[src/rtl/instr_register_pkg.sv]
// Shared types for the instruction register and the blocks that drive it.
package instr_register_pkg;

    typedef enum logic [3:0] {
        ZERO,
        PASSA,
        PASSB,
        ADD,
        SUB,
        MULT,
        DIV,
        MOD
    } opcode_t;

    typedef logic signed [31:0] operand_t;
    typedef logic signed [63:0] result_t;
    typedef logic [4:0]         address_t;

    typedef struct packed {
        opcode_t  opc;
        operand_t op_a;
        operand_t op_b;
        result_t  rez_t;
    } instruction_t;

endpackage

[src/rtl/instr_register_sched_if.sv]
// Bundle between the requesters, the instruction register and the scheduler.
// master = scheduler side, slave = requesters plus register side.
interface instr_register_sched_if;
    import instr_register_pkg::*;

    logic [1:0]         req_valid;
    logic [1:0]         req_ready;
    opcode_t  [1:0]     req_opcode;
    operand_t [1:0]     req_operand_a;
    operand_t [1:0]     req_operand_b;

    logic               load_en;
    address_t           write_pointer;
    opcode_t            opcode;
    operand_t           operand_a;
    operand_t           operand_b;

    address_t           read_pointer;
    instruction_t       instruction_word;

    logic               rsp_valid;
    logic               rsp_ready;
    logic               rsp_id;
    instruction_t       rsp_word;

    modport master (
        input  req_valid, req_opcode, req_operand_a, req_operand_b,
        input  instruction_word, rsp_ready,
        output req_ready, load_en, write_pointer, opcode, operand_a, operand_b,
        output read_pointer, rsp_valid, rsp_id, rsp_word
    );

    modport slave (
        output req_valid, req_opcode, req_operand_a, req_operand_b,
        output instruction_word, rsp_ready,
        input  req_ready, load_en, write_pointer, opcode, operand_a, operand_b,
        input  read_pointer, rsp_valid, rsp_id, rsp_word
    );

endinterface

[src/rtl/instr_register_sched.sv]
// Shares one instruction register between two requesters; INSTR_REG_SCHED_FIXED_PRIO_EN makes requester 0 win ties.
// Latency: load_en the cycle after a request handshake, rsp_valid three cycles after load_en on an empty pipeline.
// Backpressure: req_ready drops when all DEPTH slots are allocated; rsp_valid holds stable until rsp_ready.
module instr_register_sched
    import instr_register_pkg::*;
#(
    parameter int DEPTH = 32,
    parameter int AW    = 5
) (
    input  logic                   clk,
    input  logic                   reset,
    instr_register_sched_if.master bus
);

    localparam logic [1:0]  ST_IDLE  = 2'd0;
    localparam logic [1:0]  ST_FETCH = 2'd1;
    localparam logic [1:0]  ST_RESP  = 2'd2;
    localparam logic [AW:0] CNT_FULL = (AW + 1)'(DEPTH);

    logic [AW-1:0]  alloc_ptr;
    logic [AW-1:0]  rd_ptr;
    logic [AW:0]    alloc_cnt;
    logic [DEPTH-1:0] written;
    logic [DEPTH-1:0] owner;
    logic [1:0]     state;

    logic [1:0]     grant;
    logic [1:0]     ready;
    logic           not_full;
    logic           hs;
    logic           hs_id;
    logic           rsp_done;

    logic           load_en_q;
    logic [AW-1:0]  wr_ptr_q;
    opcode_t        opcode_q;
    operand_t       opa_q;
    operand_t       opb_q;
    instruction_t   rsp_word_q;
    logic           rsp_id_q;

`ifndef INSTR_REG_SCHED_FIXED_PRIO_EN
    logic           last_grant;
`endif

    always_comb begin
        grant = 2'b00;
        case (bus.req_valid)
            2'b01: grant = 2'b01;
            2'b10: grant = 2'b10;
            2'b11: begin
`ifdef INSTR_REG_SCHED_FIXED_PRIO_EN
                grant = 2'b01;
`else
                grant = last_grant ? 2'b01 : 2'b10;
`endif
            end
            default: grant = 2'b00;
        endcase
    end

    // grant is only ever non-zero for a valid requester, so any ready bit is a handshake
    assign not_full = (alloc_cnt < CNT_FULL);
    assign ready    = not_full ? grant : 2'b00;
    assign hs       = |ready;
    assign hs_id    = ready[1];
    assign rsp_done = (state == ST_RESP) && bus.rsp_ready;

    always_ff @(posedge clk) begin
        if (reset) begin
            alloc_ptr  <= '0;
            rd_ptr     <= '0;
            alloc_cnt  <= '0;
            written    <= '0;
            owner      <= '0;
            state      <= ST_IDLE;
            load_en_q  <= 1'b0;
            wr_ptr_q   <= '0;
            opcode_q   <= ZERO;
            opa_q      <= '0;
            opb_q      <= '0;
            rsp_word_q <= '0;
            rsp_id_q   <= 1'b0;
        end else begin
            load_en_q <= hs;
            if (hs) begin
                alloc_ptr        <= alloc_ptr + 1'b1;
                owner[alloc_ptr] <= hs_id;
                wr_ptr_q         <= alloc_ptr;
                opcode_q         <= bus.req_opcode[hs_id];
                opa_q            <= bus.req_operand_a[hs_id];
                opb_q            <= bus.req_operand_b[hs_id];
            end

            case ({hs, rsp_done})
                2'b10:   alloc_cnt <= alloc_cnt + 1'b1;
                2'b01:   alloc_cnt <= alloc_cnt - 1'b1;
                default: alloc_cnt <= alloc_cnt;
            endcase

            // the slot being read is never the slot being committed, so the two updates cannot collide
            if (rsp_done)
                written[rd_ptr] <= 1'b0;
            if (load_en_q)
                written[wr_ptr_q] <= 1'b1;

            case (state)
                ST_IDLE: begin
                    if (written[rd_ptr])
                        state <= ST_FETCH;
                end
                ST_FETCH: begin
                    rsp_word_q <= bus.instruction_word;
                    rsp_id_q   <= owner[rd_ptr];
                    state      <= ST_RESP;
                end
                ST_RESP: begin
                    if (bus.rsp_ready) begin
                        rd_ptr <= rd_ptr + 1'b1;
                        state  <= ST_IDLE;
                    end
                end
                default: state <= ST_IDLE;
            endcase
        end
    end

`ifndef INSTR_REG_SCHED_FIXED_PRIO_EN
    always_ff @(posedge clk) begin
        if (reset)
            last_grant <= 1'b1;
        else if (hs)
            last_grant <= hs_id;
    end
`endif

    assign bus.req_ready     = ready;
    assign bus.load_en       = load_en_q;
    assign bus.write_pointer = wr_ptr_q;
    assign bus.opcode        = opcode_q;
    assign bus.operand_a     = opa_q;
    assign bus.operand_b     = opb_q;
    assign bus.read_pointer  = rd_ptr;
    assign bus.rsp_valid     = (state == ST_RESP);
    assign bus.rsp_id        = rsp_id_q;
    assign bus.rsp_word      = rsp_word_q;

    a_grant_onehot: assert property (@(posedge clk) disable iff (reset) $onehot0(ready));
    a_cnt_bound:    assert property (@(posedge clk) disable iff (reset) alloc_cnt <= CNT_FULL);
    a_rsp_hold:     assert property (@(posedge clk) disable iff (reset)
                        (state == ST_RESP && !bus.rsp_ready) |=>
                        (state == ST_RESP && $stable(rsp_word_q) && $stable(rsp_id_q)));

endmodule

[src/flat_wrapper.sv]
// flat-port wrapper written by rule: the top's interface ports become plain ports
module instr_register_sched_flat import instr_register_pkg::*;
#(
    parameter int DEPTH = 32,
    parameter int AW    = 5
)
  (clk, reset, bus_req_valid, bus_req_opcode, bus_req_operand_a, bus_req_operand_b, bus_instruction_word, bus_rsp_ready, bus_req_ready, bus_load_en, bus_write_pointer, bus_opcode, bus_operand_a, bus_operand_b, bus_read_pointer, bus_rsp_valid, bus_rsp_id, bus_rsp_word);
  instr_register_sched_if bus_i ();
  input  logic clk;
  input  logic reset;
  input wire logic [$bits(bus_i.req_valid)-1:0] bus_req_valid;
  input wire logic [$bits(bus_i.req_opcode)-1:0] bus_req_opcode;
  input wire logic [$bits(bus_i.req_operand_a)-1:0] bus_req_operand_a;
  input wire logic [$bits(bus_i.req_operand_b)-1:0] bus_req_operand_b;
  input wire logic [$bits(bus_i.instruction_word)-1:0] bus_instruction_word;
  input wire logic [$bits(bus_i.rsp_ready)-1:0] bus_rsp_ready;
  output wire logic [$bits(bus_i.req_ready)-1:0] bus_req_ready;
  output wire logic [$bits(bus_i.load_en)-1:0] bus_load_en;
  output wire logic [$bits(bus_i.write_pointer)-1:0] bus_write_pointer;
  output wire logic [$bits(bus_i.opcode)-1:0] bus_opcode;
  output wire logic [$bits(bus_i.operand_a)-1:0] bus_operand_a;
  output wire logic [$bits(bus_i.operand_b)-1:0] bus_operand_b;
  output wire logic [$bits(bus_i.read_pointer)-1:0] bus_read_pointer;
  output wire logic [$bits(bus_i.rsp_valid)-1:0] bus_rsp_valid;
  output wire logic [$bits(bus_i.rsp_id)-1:0] bus_rsp_id;
  output wire logic [$bits(bus_i.rsp_word)-1:0] bus_rsp_word;
  assign bus_i.req_valid = bus_req_valid;
  assign bus_i.req_opcode = bus_req_opcode;
  assign bus_i.req_operand_a = bus_req_operand_a;
  assign bus_i.req_operand_b = bus_req_operand_b;
  assign bus_i.instruction_word = bus_instruction_word;
  assign bus_i.rsp_ready = bus_rsp_ready;
  assign bus_req_ready = bus_i.req_ready;
  assign bus_load_en = bus_i.load_en;
  assign bus_write_pointer = bus_i.write_pointer;
  assign bus_opcode = bus_i.opcode;
  assign bus_operand_a = bus_i.operand_a;
  assign bus_operand_b = bus_i.operand_b;
  assign bus_read_pointer = bus_i.read_pointer;
  assign bus_rsp_valid = bus_i.rsp_valid;
  assign bus_rsp_id = bus_i.rsp_id;
  assign bus_rsp_word = bus_i.rsp_word;
  instr_register_sched #(.DEPTH(DEPTH), .AW(AW)) u_core (.clk(clk), .reset(reset), .bus(bus_i));
endmodule
[config.mk]
export PLATFORM = ihp-sg13g2
export DESIGN_NAME = instr_register_sched_flat
export DESIGN_NICKNAME = d
export VERILOG_FILES = /design/src/rtl/instr_register_pkg.sv /design/src/rtl/instr_register_sched_if.sv /design/src/rtl/instr_register_sched.sv /design/src/flat_wrapper.sv
export SDC_FILE = /design/constraint.sdc
export NUM_CORES = 1
export LEC_CHECK = 0
export ABC_CLOCK_PERIOD_IN_PS = 1600
export BUFFER_PORTS_ARGS = -buffer_cell sg13g2_buf_2
export CAP_MARGIN = 10
export CORE_MARGIN = 20
export CORE_UTILIZATION = 56
export CTS_CLUSTER_DIAMETER = 150
export DETAILED_ROUTE_END_ITERATION = 10
export GPL_ROUTABILITY_DRIVEN = 1
export MAX_ROUTING_LAYER = Metal4
export PLACE_DENSITY_LB_ADDON = 0.05
export RECOVER_POWER = 25
export SLEW_MARGIN = 25
export SYNTH_ARGS = -nofsm -noshare
export SYNTH_HDL_FRONTEND = slang
export SYNTH_SLANG_ARGS = --single-unit
[constraint.sdc]
create_clock -name clk -period 1.6 [get_ports clk]
set_input_delay 0.32 -clock clk [delete_from_list [all_inputs] [get_ports clk]]
set_output_delay 0.32 -clock clk [all_outputs]
set_load 0.005 [all_outputs]
==> results.toml, run 1 <==
[drt]
post_drt_wl_per_cell_microns = 28.9
routed-wl-metal4_mm = 2.59
ant_nets = 0
drc = 0
wl_metal2_mm = 35.2
drt-initial-drc-count = 773
first_pass_iters = 5
vias = 12900
via_per_inst = 5.49
routed_wirelength_mm = 68.1
metal3_length_mm = 30.3

[job]
cap_violations = 0

[hold_path]
hold_class = "in -> reg"
hold_start = "bus_instruction_word[105]"
hold-path-endpoint = "u_core.bus.rsp_word[105]"
min_path_cells = 3

[yosys]
synth_ff_type = "dfrbpq_1"
avgSynthCellArea_sq_um = 17.5
synth_seq_cells = 290
ys_seq_area_frac = 0.551
yosysWarnings = 1
synthCells = 1474
synth_area_leaders = "dfrbpq_1, nand2_1, mux2_1, a21oi_1, nor2_1"
ys_types = 38
syn_area_sq_mm = 0.0258
synth_top_area_frac = 0.551
synth_top_area_cell = "dfrbpq_1"

[finish]
layout.cells.non_filler = 2353
layout.cells.most_common_list = "buf_2, nand2_1, dfrbpq_1, tiehi, buf_1"
final_common_cell = "buf_2"
areaGrowthSynthToFinish_pct = 32.7
antenna_cells = 0
utilization = 0.754
nNetsFinal = 2624
drive_gt1_frac = 0.201
final_cell_area_sq_mm = 0.0342

[power_and_ir_drop]
p_int_mw = 15.0
p_sw_frac = 0.170
leakagePower_nw = 894
share_comb_of_total_power = 0.081
p_switching_mw = 3.07
irDropWorstVdd_v = 0.0149
powerDensity_mw_per_mm2 = 528
p_clk_frac = 0.347
pwr-share-seq = 0.572

[worst_setup_path]
crit_arrival_ns = 1.15
r2r-end = "u_core.owner[16]"
critical_path_class = "reg -> out"
rrSetupSlack_ns = 0.30
end_kind = "output port"
timing.rr.start = "u_core.alloc_cnt[5]"
cp_max_fo = 8
ff2ff_path_depth = 8
required_ns = 1.28
cp-start-kind = "register"

[floorplanning]
die_w_microns = 255
die_y_microns = 255
nWellTaps = 0
num_rows = 56
dieArea_sq_mm = 0.0648
start_util = 0.569
core_area_sq_mm = 0.0453
ioPinCount = 488

[placed_design]
place_inst = 2302
dp_hpwl_mm = 56.5
port-buffer-count = 487
gp_congestion = 0.829
placed_cell_area_sq_mm = 0.0323
dp_slack_ns = 0.0874

[cts]
cts.sinks = 290
clockRootBuffer = "buf_8"
cts_tree = "built"
path_clk_slew_ns = 0.03
htree_num_levels = 3
cts_resized = 0
cts_buffers = 46
cts_setup_buffers = 0
cts_max_path_buffers = 3
cts_hold_buf = 0
insertion_delay_ns = 0.30

[global_route]
grt-ovfl-total = 0
antenna_found_initial = 0
grt_pass1_wl_mm = 101
gr-usage-all-layers = 0.188
grt_pass1_vias = 13200
grt_max_degree = 9

[sta]
finalHoldViolCount = 0
max_freq_ghz = 0.682
fin_crit_ns = 1.47
setup_violations = 0
drv_fanout = 0
clock_skew_ns = 0.00659
maxSlewHeadroom = 0.804
post-route-period-util = 0.916
rsz0062_at_grt = "false"
final-max-slew-violation-count = 0
setup_tns_ns = 0
tightestPinTransition_ns = 0.490
worst_slack_ns = 0.134

[outcome]
status = "completed"
==> critical path, stage by stage (launching register included) <==
cell	delay (ns)
dfrbpq_1	0.24
inv_4	0.07
nand3_1	0.09
buf_4	0.10
inv_8	0.04
buf_1	0.16
buf_2	0.13
==> how the worst max path moves through the flow <==
stage	start	to	slack, ns
global route	u_core.alloc_cnt[5]	bus_req_ready[1]	0.04
finish	u_core.alloc_cnt[5]	bus_req_ready[1]	0.13
floorplan	bus_req_valid[0]	u_core.owner[28]	0.47
CTS	u_core.alloc_cnt[5]	bus_req_ready[1]	0.002
global placement	bus_req_valid[0]	u_core.bus.operand_b[9]	0.17
detailed placement	bus_req_valid[0]	u_core.owner[16]	0.09
==> flip-flops by register name (all words and copies together), names as in the netlist <==
name / cells
u_core.alloc_cnt: 6
u_core.alloc_ptr: 5
u_core.bus.load_en: 1
u_core.bus.opcode: 4
u_core.bus.operand_a: 32
u_core.bus.operand_b: 32
u_core.bus.read_pointer: 5
u_core.bus.rsp_id: 1
u_core.bus.rsp_word: 132
u_core.bus.write_pointer: 5
u_core.last_grant: 1
u_core.owner: 32
u_core.state: 2
u_core.written: 32
==> per-stage QoR <==
| step | power, mW | hold slack [ns] |
|---|---|---|
| 2_1_floorplan | 11.2 | 0.274 |
| 3_3_place_gp | 11.9 | 0.284 |
| 3_5_place_dp | 11.9 | 0.288 |
| 4_1_cts | 18.1 | 0.163 |
| 5_1_grt | 18.5 | 0.153 |
| 6_report | 18.1 | 0.185 |
==> synth_stat cells (all sizes together), types with 10 or more instances <==
cell type and number:
a21oi 164, a22oi 40, and2 25, and3 12, buf 129, dfrbpq 290, inv 11, mux2 84
mux4 15, nand2 345, nand3 23, nor2 186, nor2b 10, nor3 84, o21ai 12
==> cell type report <==
type / count / area, sq um
Sequential cell: 290 / 14200
Fill cell: 2073 / 11100
Clock buffer: 50 / 2070
Timing Repair Buffer: 669 / 5690
Inverter: 11 / 83.5
Multi-Input combinational cell: 1043 / 10000
Tie cell: 290 / 2100
==> per-layer routing <==
| metal | up-vias | track usage | share of wire |
|---|---|---|---|
| Metal5 | - | - | 0 |
| Metal2 | 5981 | 0.339 | 0.52 |
| Metal3 | 310 | 0.212 | 0.44 |
| Metal1 | 6633 | - | - |
| Metal4 | 0 | 0.00495 | 0.038 |
==> power groups by stage <==
stage | Combinational [mW] | Sequential (mW) | Clock [mW]
5_1_grt | 1.60 | 10.4 | 6.52
6_report | 1.46 | 10.3 | 6.26
3_3_place_gp | 1.44 | 10.4 | 0
4_1_cts | 1.47 | 10.3 | 6.28
3_5_place_dp | 1.46 | 10.4 | 0
2_1_floorplan | 0.774 | 10.4 | 0
==> logic make-up after synthesis <==
group | after synthesis | share of synthesized area
xor+xnor | 11 | 0.00620
flops | 290 | 0.551
other cells | 1 | 0.000282
buf+inv | 140 | 0.0592
compound gates | 218 | 0.0800
simple gates | 715 | 0.222
mux | 99 | 0.0813
Power figures use the tool's default switching activity.
==> run 2, diff against run 1 <==
- BUFFER_PORTS_ARGS: -buffer_cell sg13g2_buf_2 -> -buffer_cell sg13g2_buf_1
- CTS_CLUSTER_DIAMETER: 150 -> 30
==> run 2 against run 1 <==
Worst setup slack got worse by 0.014 ns. Sequential share of layout area fell by 3.6 points. The run now ends with max-fanout violations unresolved. Register-to-register slack worse by 0.12 ns. Maximum frequency shrank 0.91%. Via count is 6.3% higher. Critical path type unchanged. Highest routed layer unchanged. Cell count increased by 6.0%. Clock-buffer cell count is 71 higher. Flip-flop and latch count did not move. Sequential power barely moved. Clock power is 130% higher. Non-clock buffer count rose by 15. Total power grew 45%.
==> results.toml, run 2 (synthesis results as in run 1) <==
[finish]
layout.cells.most_common_list = "buf_1, nand2_1, tiehi"
antenna_cells = 0
register_area_sq_mm = 0.0142
layout.cells.non_filler = 2494
num-fill-cells = 1688
drive_gt1_frac = 0.0878
final_common_cell = "buf_1"
multi_input_area_sq_mm = 0.0100
areaGrowthSynthToFinish_pct = 45.3
largest_reg_flops = 132
nNetsFinal = 2694

[drt]
routed-wl-metal4_mm = 3.07
metal3_length_mm = 31.1
vias = 13700
wl_metal2_mm = 37.3
via_per_inst = 5.51
ant_nets = 0
drt-initial-drc-count = 817
first_pass_iters = 4
routed_wirelength_mm = 71.5
post_drt_wl_per_cell_microns = 28.7
drc = 0

[worst_setup_path]
crit_arrival_ns = 1.16
cp-start-kind = "register"
critical_path_class = "reg -> out"
timing.rr.start = "u_core.state[1]"
required_ns = 1.28
crit_start = "u_core.alloc_cnt[5]"
rrSetupSlack_ns = 0.18
max_stage_delay_ns = 0.22
r2r-end = "u_core.bus.rsp_word[24]"
cp_slowest_cell = "dfrbpq_2"
critPathCapture = "bus_req_ready[1]"
cp_max_fo = 8
path_cells = "inv_4 -> nand3_1 -> buf_4 -> inv_8 -> buf_2 -> buf_1"
end_kind = "output port"
ff2ff_path_depth = 6

[cts]
insertion_delay_ns = 0.42
path_clk_slew_ns = 0.02
cts.sinks = 290
cts_tree = "built"
clockRootBuffer = "buf_8"
cts_max_path_buffers = 3
htree_num_levels = 4
cts_buffers = 101

[sta]
maxSlewHeadroom = 0.805
rsz0062_at_grt = "false"
clock_skew_ns = 0.0181
tightestPinTransition_ns = 0.490
setup_tns_ns = 0
final-max-slew-violation-count = 0
drv_fanout = 1
fin_crit_ns = 1.48
setup_violations = 0
post-route-period-util = 0.925
finalHoldViolCount = 0
max_freq_ghz = 0.676

[global_route]
grt-ovfl-total = 0
grt_pass1_vias = 13900
gr-usage-all-layers = 0.197
grt_max_degree = 17
antenna_found_initial = 0
grt_pass1_wl_mm = 107

[placed_design]
port-buffer-count = 487
dp_hpwl_mm = 56.3
place_inst = 2316
gp_congestion = 0.832

[floorplanning]
ioPinCount = 488
die_w_microns = 255
core_area_sq_mm = 0.0453
start_util = 0.569
die_y_microns = 255
num_rows = 56
nWellTaps = 0
dieArea_sq_mm = 0.0648

[job]
cap_violations = 0

[power_and_ir_drop]
leakagePower_nw = 798
irDropWorstVdd_v = 0.0132
powerDensity_mw_per_mm2 = 699

[hold_path]
hold_class = "in -> reg"

[outcome]
status = "complete, but fails checks"
violations = "max-fanout violations"
-- run 2: cell types whose count changed in the layout (fill, tap and decap cells not counted) --
| cell | delta |
|---|---|
| buf_1 | +373 |
| buf_16 | +71 |
| buf_2 | -373 |
| buf_4 | +4 |
| buf_8 | +10 |
| dfrbpq_1 | -1 |
| dfrbpq_2 | +1 |
| dlygate4sd3_1 | +1 |
| inv_1 | +21 |
| inv_2 | +21 |
| inv_4 | +13 |
-- run 2: area by class of cell --
class	instances	share of cell area
flip-flops and latches	290	0.379
inverters	11	0.00223
clock buffers	121	0.141
multi-input cells	1043	0.268
clock inverters	55	0.0109
tie cells	290	0.0562
repair buffers	684	0.142
-- run 2: worst max-delay path: cells and delay by family (launching register included) --
family                 cells  cell delay [ns]
buffers and inverters      5             0.44
DFF                        1             0.22
and+or+nand+nor            1             0.09
-- run 2: what timing repair did --
| action | 4_1_cts | 5_1_grt |
|---|---|---|
| pin swaps | 1 | 0 |
| hold buffers | 0 | 1 |
| setup endpoints to repair | 1 | 1 |
| endpoints found under the hold margin | 0 | 1 |
| resized for setup | 0 | 1 |
| setup buffers | 1 | 0 |
-- run 2: worst min path at each step --
| stage | startpoint | end | slack, ns | cells past startpoint |
|---|---|---|---|---|
| global route | bus_instruction_word[125] | u_core.bus.rsp_word[125] | 0.02 | 3 |
| floorplan | u_core.state[0] | u_core.state[0] | 0.27 | 1 |
| finish | bus_instruction_word[125] | u_core.bus.rsp_word[125] | 0.07 | 3 |
| CTS | bus_instruction_word[40] | u_core.bus.rsp_word[40] | 0.04 | 3 |
| global placement | u_core.bus.rsp_word[88] | u_core.bus.rsp_word[88] | 0.28 | 2 |
| detailed placement | u_core.bus.rsp_word[103] | u_core.bus.rsp_word[103] | 0.29 | 2 |
-- run 2: per-stage QoR --
stage	area [sq um]	power [mW]	hold slack [ns]	utilization	setup WS, ns
global placement	31700	11.8	0.281	0.700	0.187
floorplan	27900	11.2	0.274	-	0.471
CTS	37400	26.2	0.0370	0.826	0.0455
finish	37400	26.2	0.0679	0.826	0.121
global route	37400	26.7	0.0170	0.826	0.0295
detailed placement	31700	11.8	0.285	0.700	0.143
-- run 2: layer usage --
metal / part of all wire / up-vias / track usage
Metal3: 0.44 / 390 / 0.217
Metal5: 0 / - / -
Metal1: - / 6866 / -
Metal4: 0.043 / 0 / 0.00582
Metal2: 0.52 / 6484 / 0.364
-- run 2: power breakdown --
part / switching (mW) / internal (mW)
clock network: 3.72 / 10.7
registers: 0.137 / 10.2
logic: 0.809 / 0.595
total: 4.67 / 21.5
==> run 3, diff against run 2 <==
- PLACE_DENSITY: not set -> 0.95
- PLACE_DENSITY_LB_ADDON: 0.05 -> not set
==> run 3 against run 2 <==
Worst hold slack better by 0.034 ns. Largest cell class unchanged. Total power decreased by 4.0%. Clock power is 8% lower. Clock skew down 0.0072 ns. Final area fell by 1.8%. Flip-flop and latch count is the same. Register-to-register slack got worse by 0.05 ns. Clock-buffer cell count shrank 5. The run still ends with max-fanout violations unresolved. Utilization shrank 1.5 points. Wire length rose by 16%. Worst setup slack improved by 0.0071 ns. Cell count fell by 1.2%.
==> results.toml, run 3 (synthesis results as in run 1) <==
[placed_design]
place_inst = 2311
gp_congestion = 0.856
dp_hpwl_mm = 57.2
port-buffer-count = 487

[worst_setup_path]
timing.rr.start = "u_core.state[1]"
cp_slowest_cell = "nor3_2"
cp-start-kind = "register"
cp_max_fo = 8
path_delay_family = "simple AND/OR/NAND/NOR gates"
critPathBufInv = 0
end_kind = "register"
critical_path_class = "reg -> reg"
crit_arrival_ns = 1.74
path_cells = "nand3b_1 -> nor3_2 -> nand2_1 -> a22oi_1 -> nor2_1"
crit_start = "u_core.state[1]"
max_stage_delay_ns = 0.42
required_ns = 1.87

[job]
cap_violations = 0

[power_and_ir_drop]
leakagePower_nw = 890
irDropWorstVdd_v = 0.0137
powerDensity_mw_per_mm2 = 684

[sta]
maxSlewHeadroom = 0.755
setup_violations = 0
max_freq_ghz = 0.679
post-route-period-util = 0.920
tightestPinTransition_ns = 0.614
finalHoldViolCount = 0
rsz0062_at_grt = "false"
clock_skew_ns = 0.0110
drv_fanout = 1
fin_crit_ns = 1.47
final-max-slew-violation-count = 0

[cts]
clockRootBuffer = "buf_8"
cts.sinks = 290
path_clk_slew_ns = 0.02
cts_tree = "built"
cts_buffers = 91
insertion_delay_ns = 0.39
htree_num_levels = 4
cts_max_path_buffers = 3

[drt]
routed_wirelength_mm = 83.0
drc = 0
metal3_length_mm = 33.3
via_per_inst = 6.32
ant_nets = 0
vias = 15600
first_pass_iters = 5
post_drt_wl_per_cell_microns = 33.7
wl_metal2_mm = 39.9
drt-initial-drc-count = 1593
routed-wl-metal4_mm = 9.72

[finish]
antenna_cells = 0
final_common_cell = "buf_1"
layout.cells.most_common_list = "buf_1, nand2_1, tiehi"
areaGrowthSynthToFinish_pct = 42.6
utilization = 0.811
layout.cells.non_filler = 2464
nNetsFinal = 2681
largest_reg_flops = 132
drive_gt1_frac = 0.0836

[global_route]
grt_max_degree = 17
grt_pass1_vias = 14800
grt_pass1_wl_mm = 122
antenna_found_initial = 0
gr-usage-all-layers = 0.228
grt-ovfl-total = 0

[floorplanning]
start_util = 0.569
core_area_sq_mm = 0.0453
die_w_microns = 255
die_y_microns = 255
nWellTaps = 0
dieArea_sq_mm = 0.0648
ioPinCount = 488
num_rows = 56

[hold_path]
hold_class = "in -> reg"
hold_start = "bus_instruction_word[45]"

[outcome]
violations = "max-fanout violations"
status = "complete, but fails checks"
-- run 3: metal layers --
metal	up-vias	GRT usage	part of all wire
Metal4	0	0.0255	0.12
Metal5	-	-	0
Metal1	6832	-	-
Metal3	1344	0.224	0.40
Metal2	7391	0.435	0.48
-- run 3: worst paths after layout --
kind,end,cells past startpoint,slack (ns)
worst max-delay path,u_core.written[14],5,0.13
worst min-delay path,u_core.bus.rsp_word[45],3,0.10
worst min register to register,u_core.bus.rsp_word[45],2,0.29
worst max register to register,u_core.written[14],5,0.13
-- run 3: where the power goes --
| group | internal, mW | switching, mW |
|---|---|---|
| sequential | 10.2 | 0.141 |
| combinational | 0.585 | 0.896 |
| clock | 9.78 | 3.51 |
| total | 20.6 | 4.55 |
-- run 3: metrics by stage --
stage / instance area (sq um) / total power, mW / hold slack, ns / worst slack [ns] / setup TNS [ns]
after floorplan: 27900 / 11.2 / 0.274 / 0.471 / 0
after global placement: 31500 / 11.7 / 0.281 / 0.196 / 0
after detailed placement: 31600 / 11.8 / 0.285 / -0.0144 / -0.0360
after CTS: 36700 / 25.0 / 0.0621 / 0.0426 / 0
after global routing: 36800 / 25.6 / 0.0627 / 0.0615 / 0
final: 36800 / 25.1 / 0.102 / 0.128 / 0
-- run 3: what timing repair did --
item | 4_1_cts | 5_1_grt
endpoints found under the setup margin | 2 | 1
pin swaps | 1 | 0
setup buffers | 1 | 3
hold buffers | 0 | 0
gates resized for setup | 2 | 1
-- run 3: tightest hold or removal path: cells and delay by family --
| kind | cells | cell delay, ns |
|---|---|---|
| AOI/OAI and AO/OA | 1 | 0.05 |
| buffers and inverters | 1 | 0.05 |
| and+or+nand+nor | 1 | 0.03 |
-- run 3: cell type report --
cell class / instances / area [sq um]
sequential: 290 / 14200
clock buffer: 116 / 4870
fill: 1421 / 8560
tie: 290 / 2100
inverter: 11 / 83.5
timing repair buffer: 681 / 5220
multi-input combinational: 1043 / 10000
clock inverter: 33 / 245
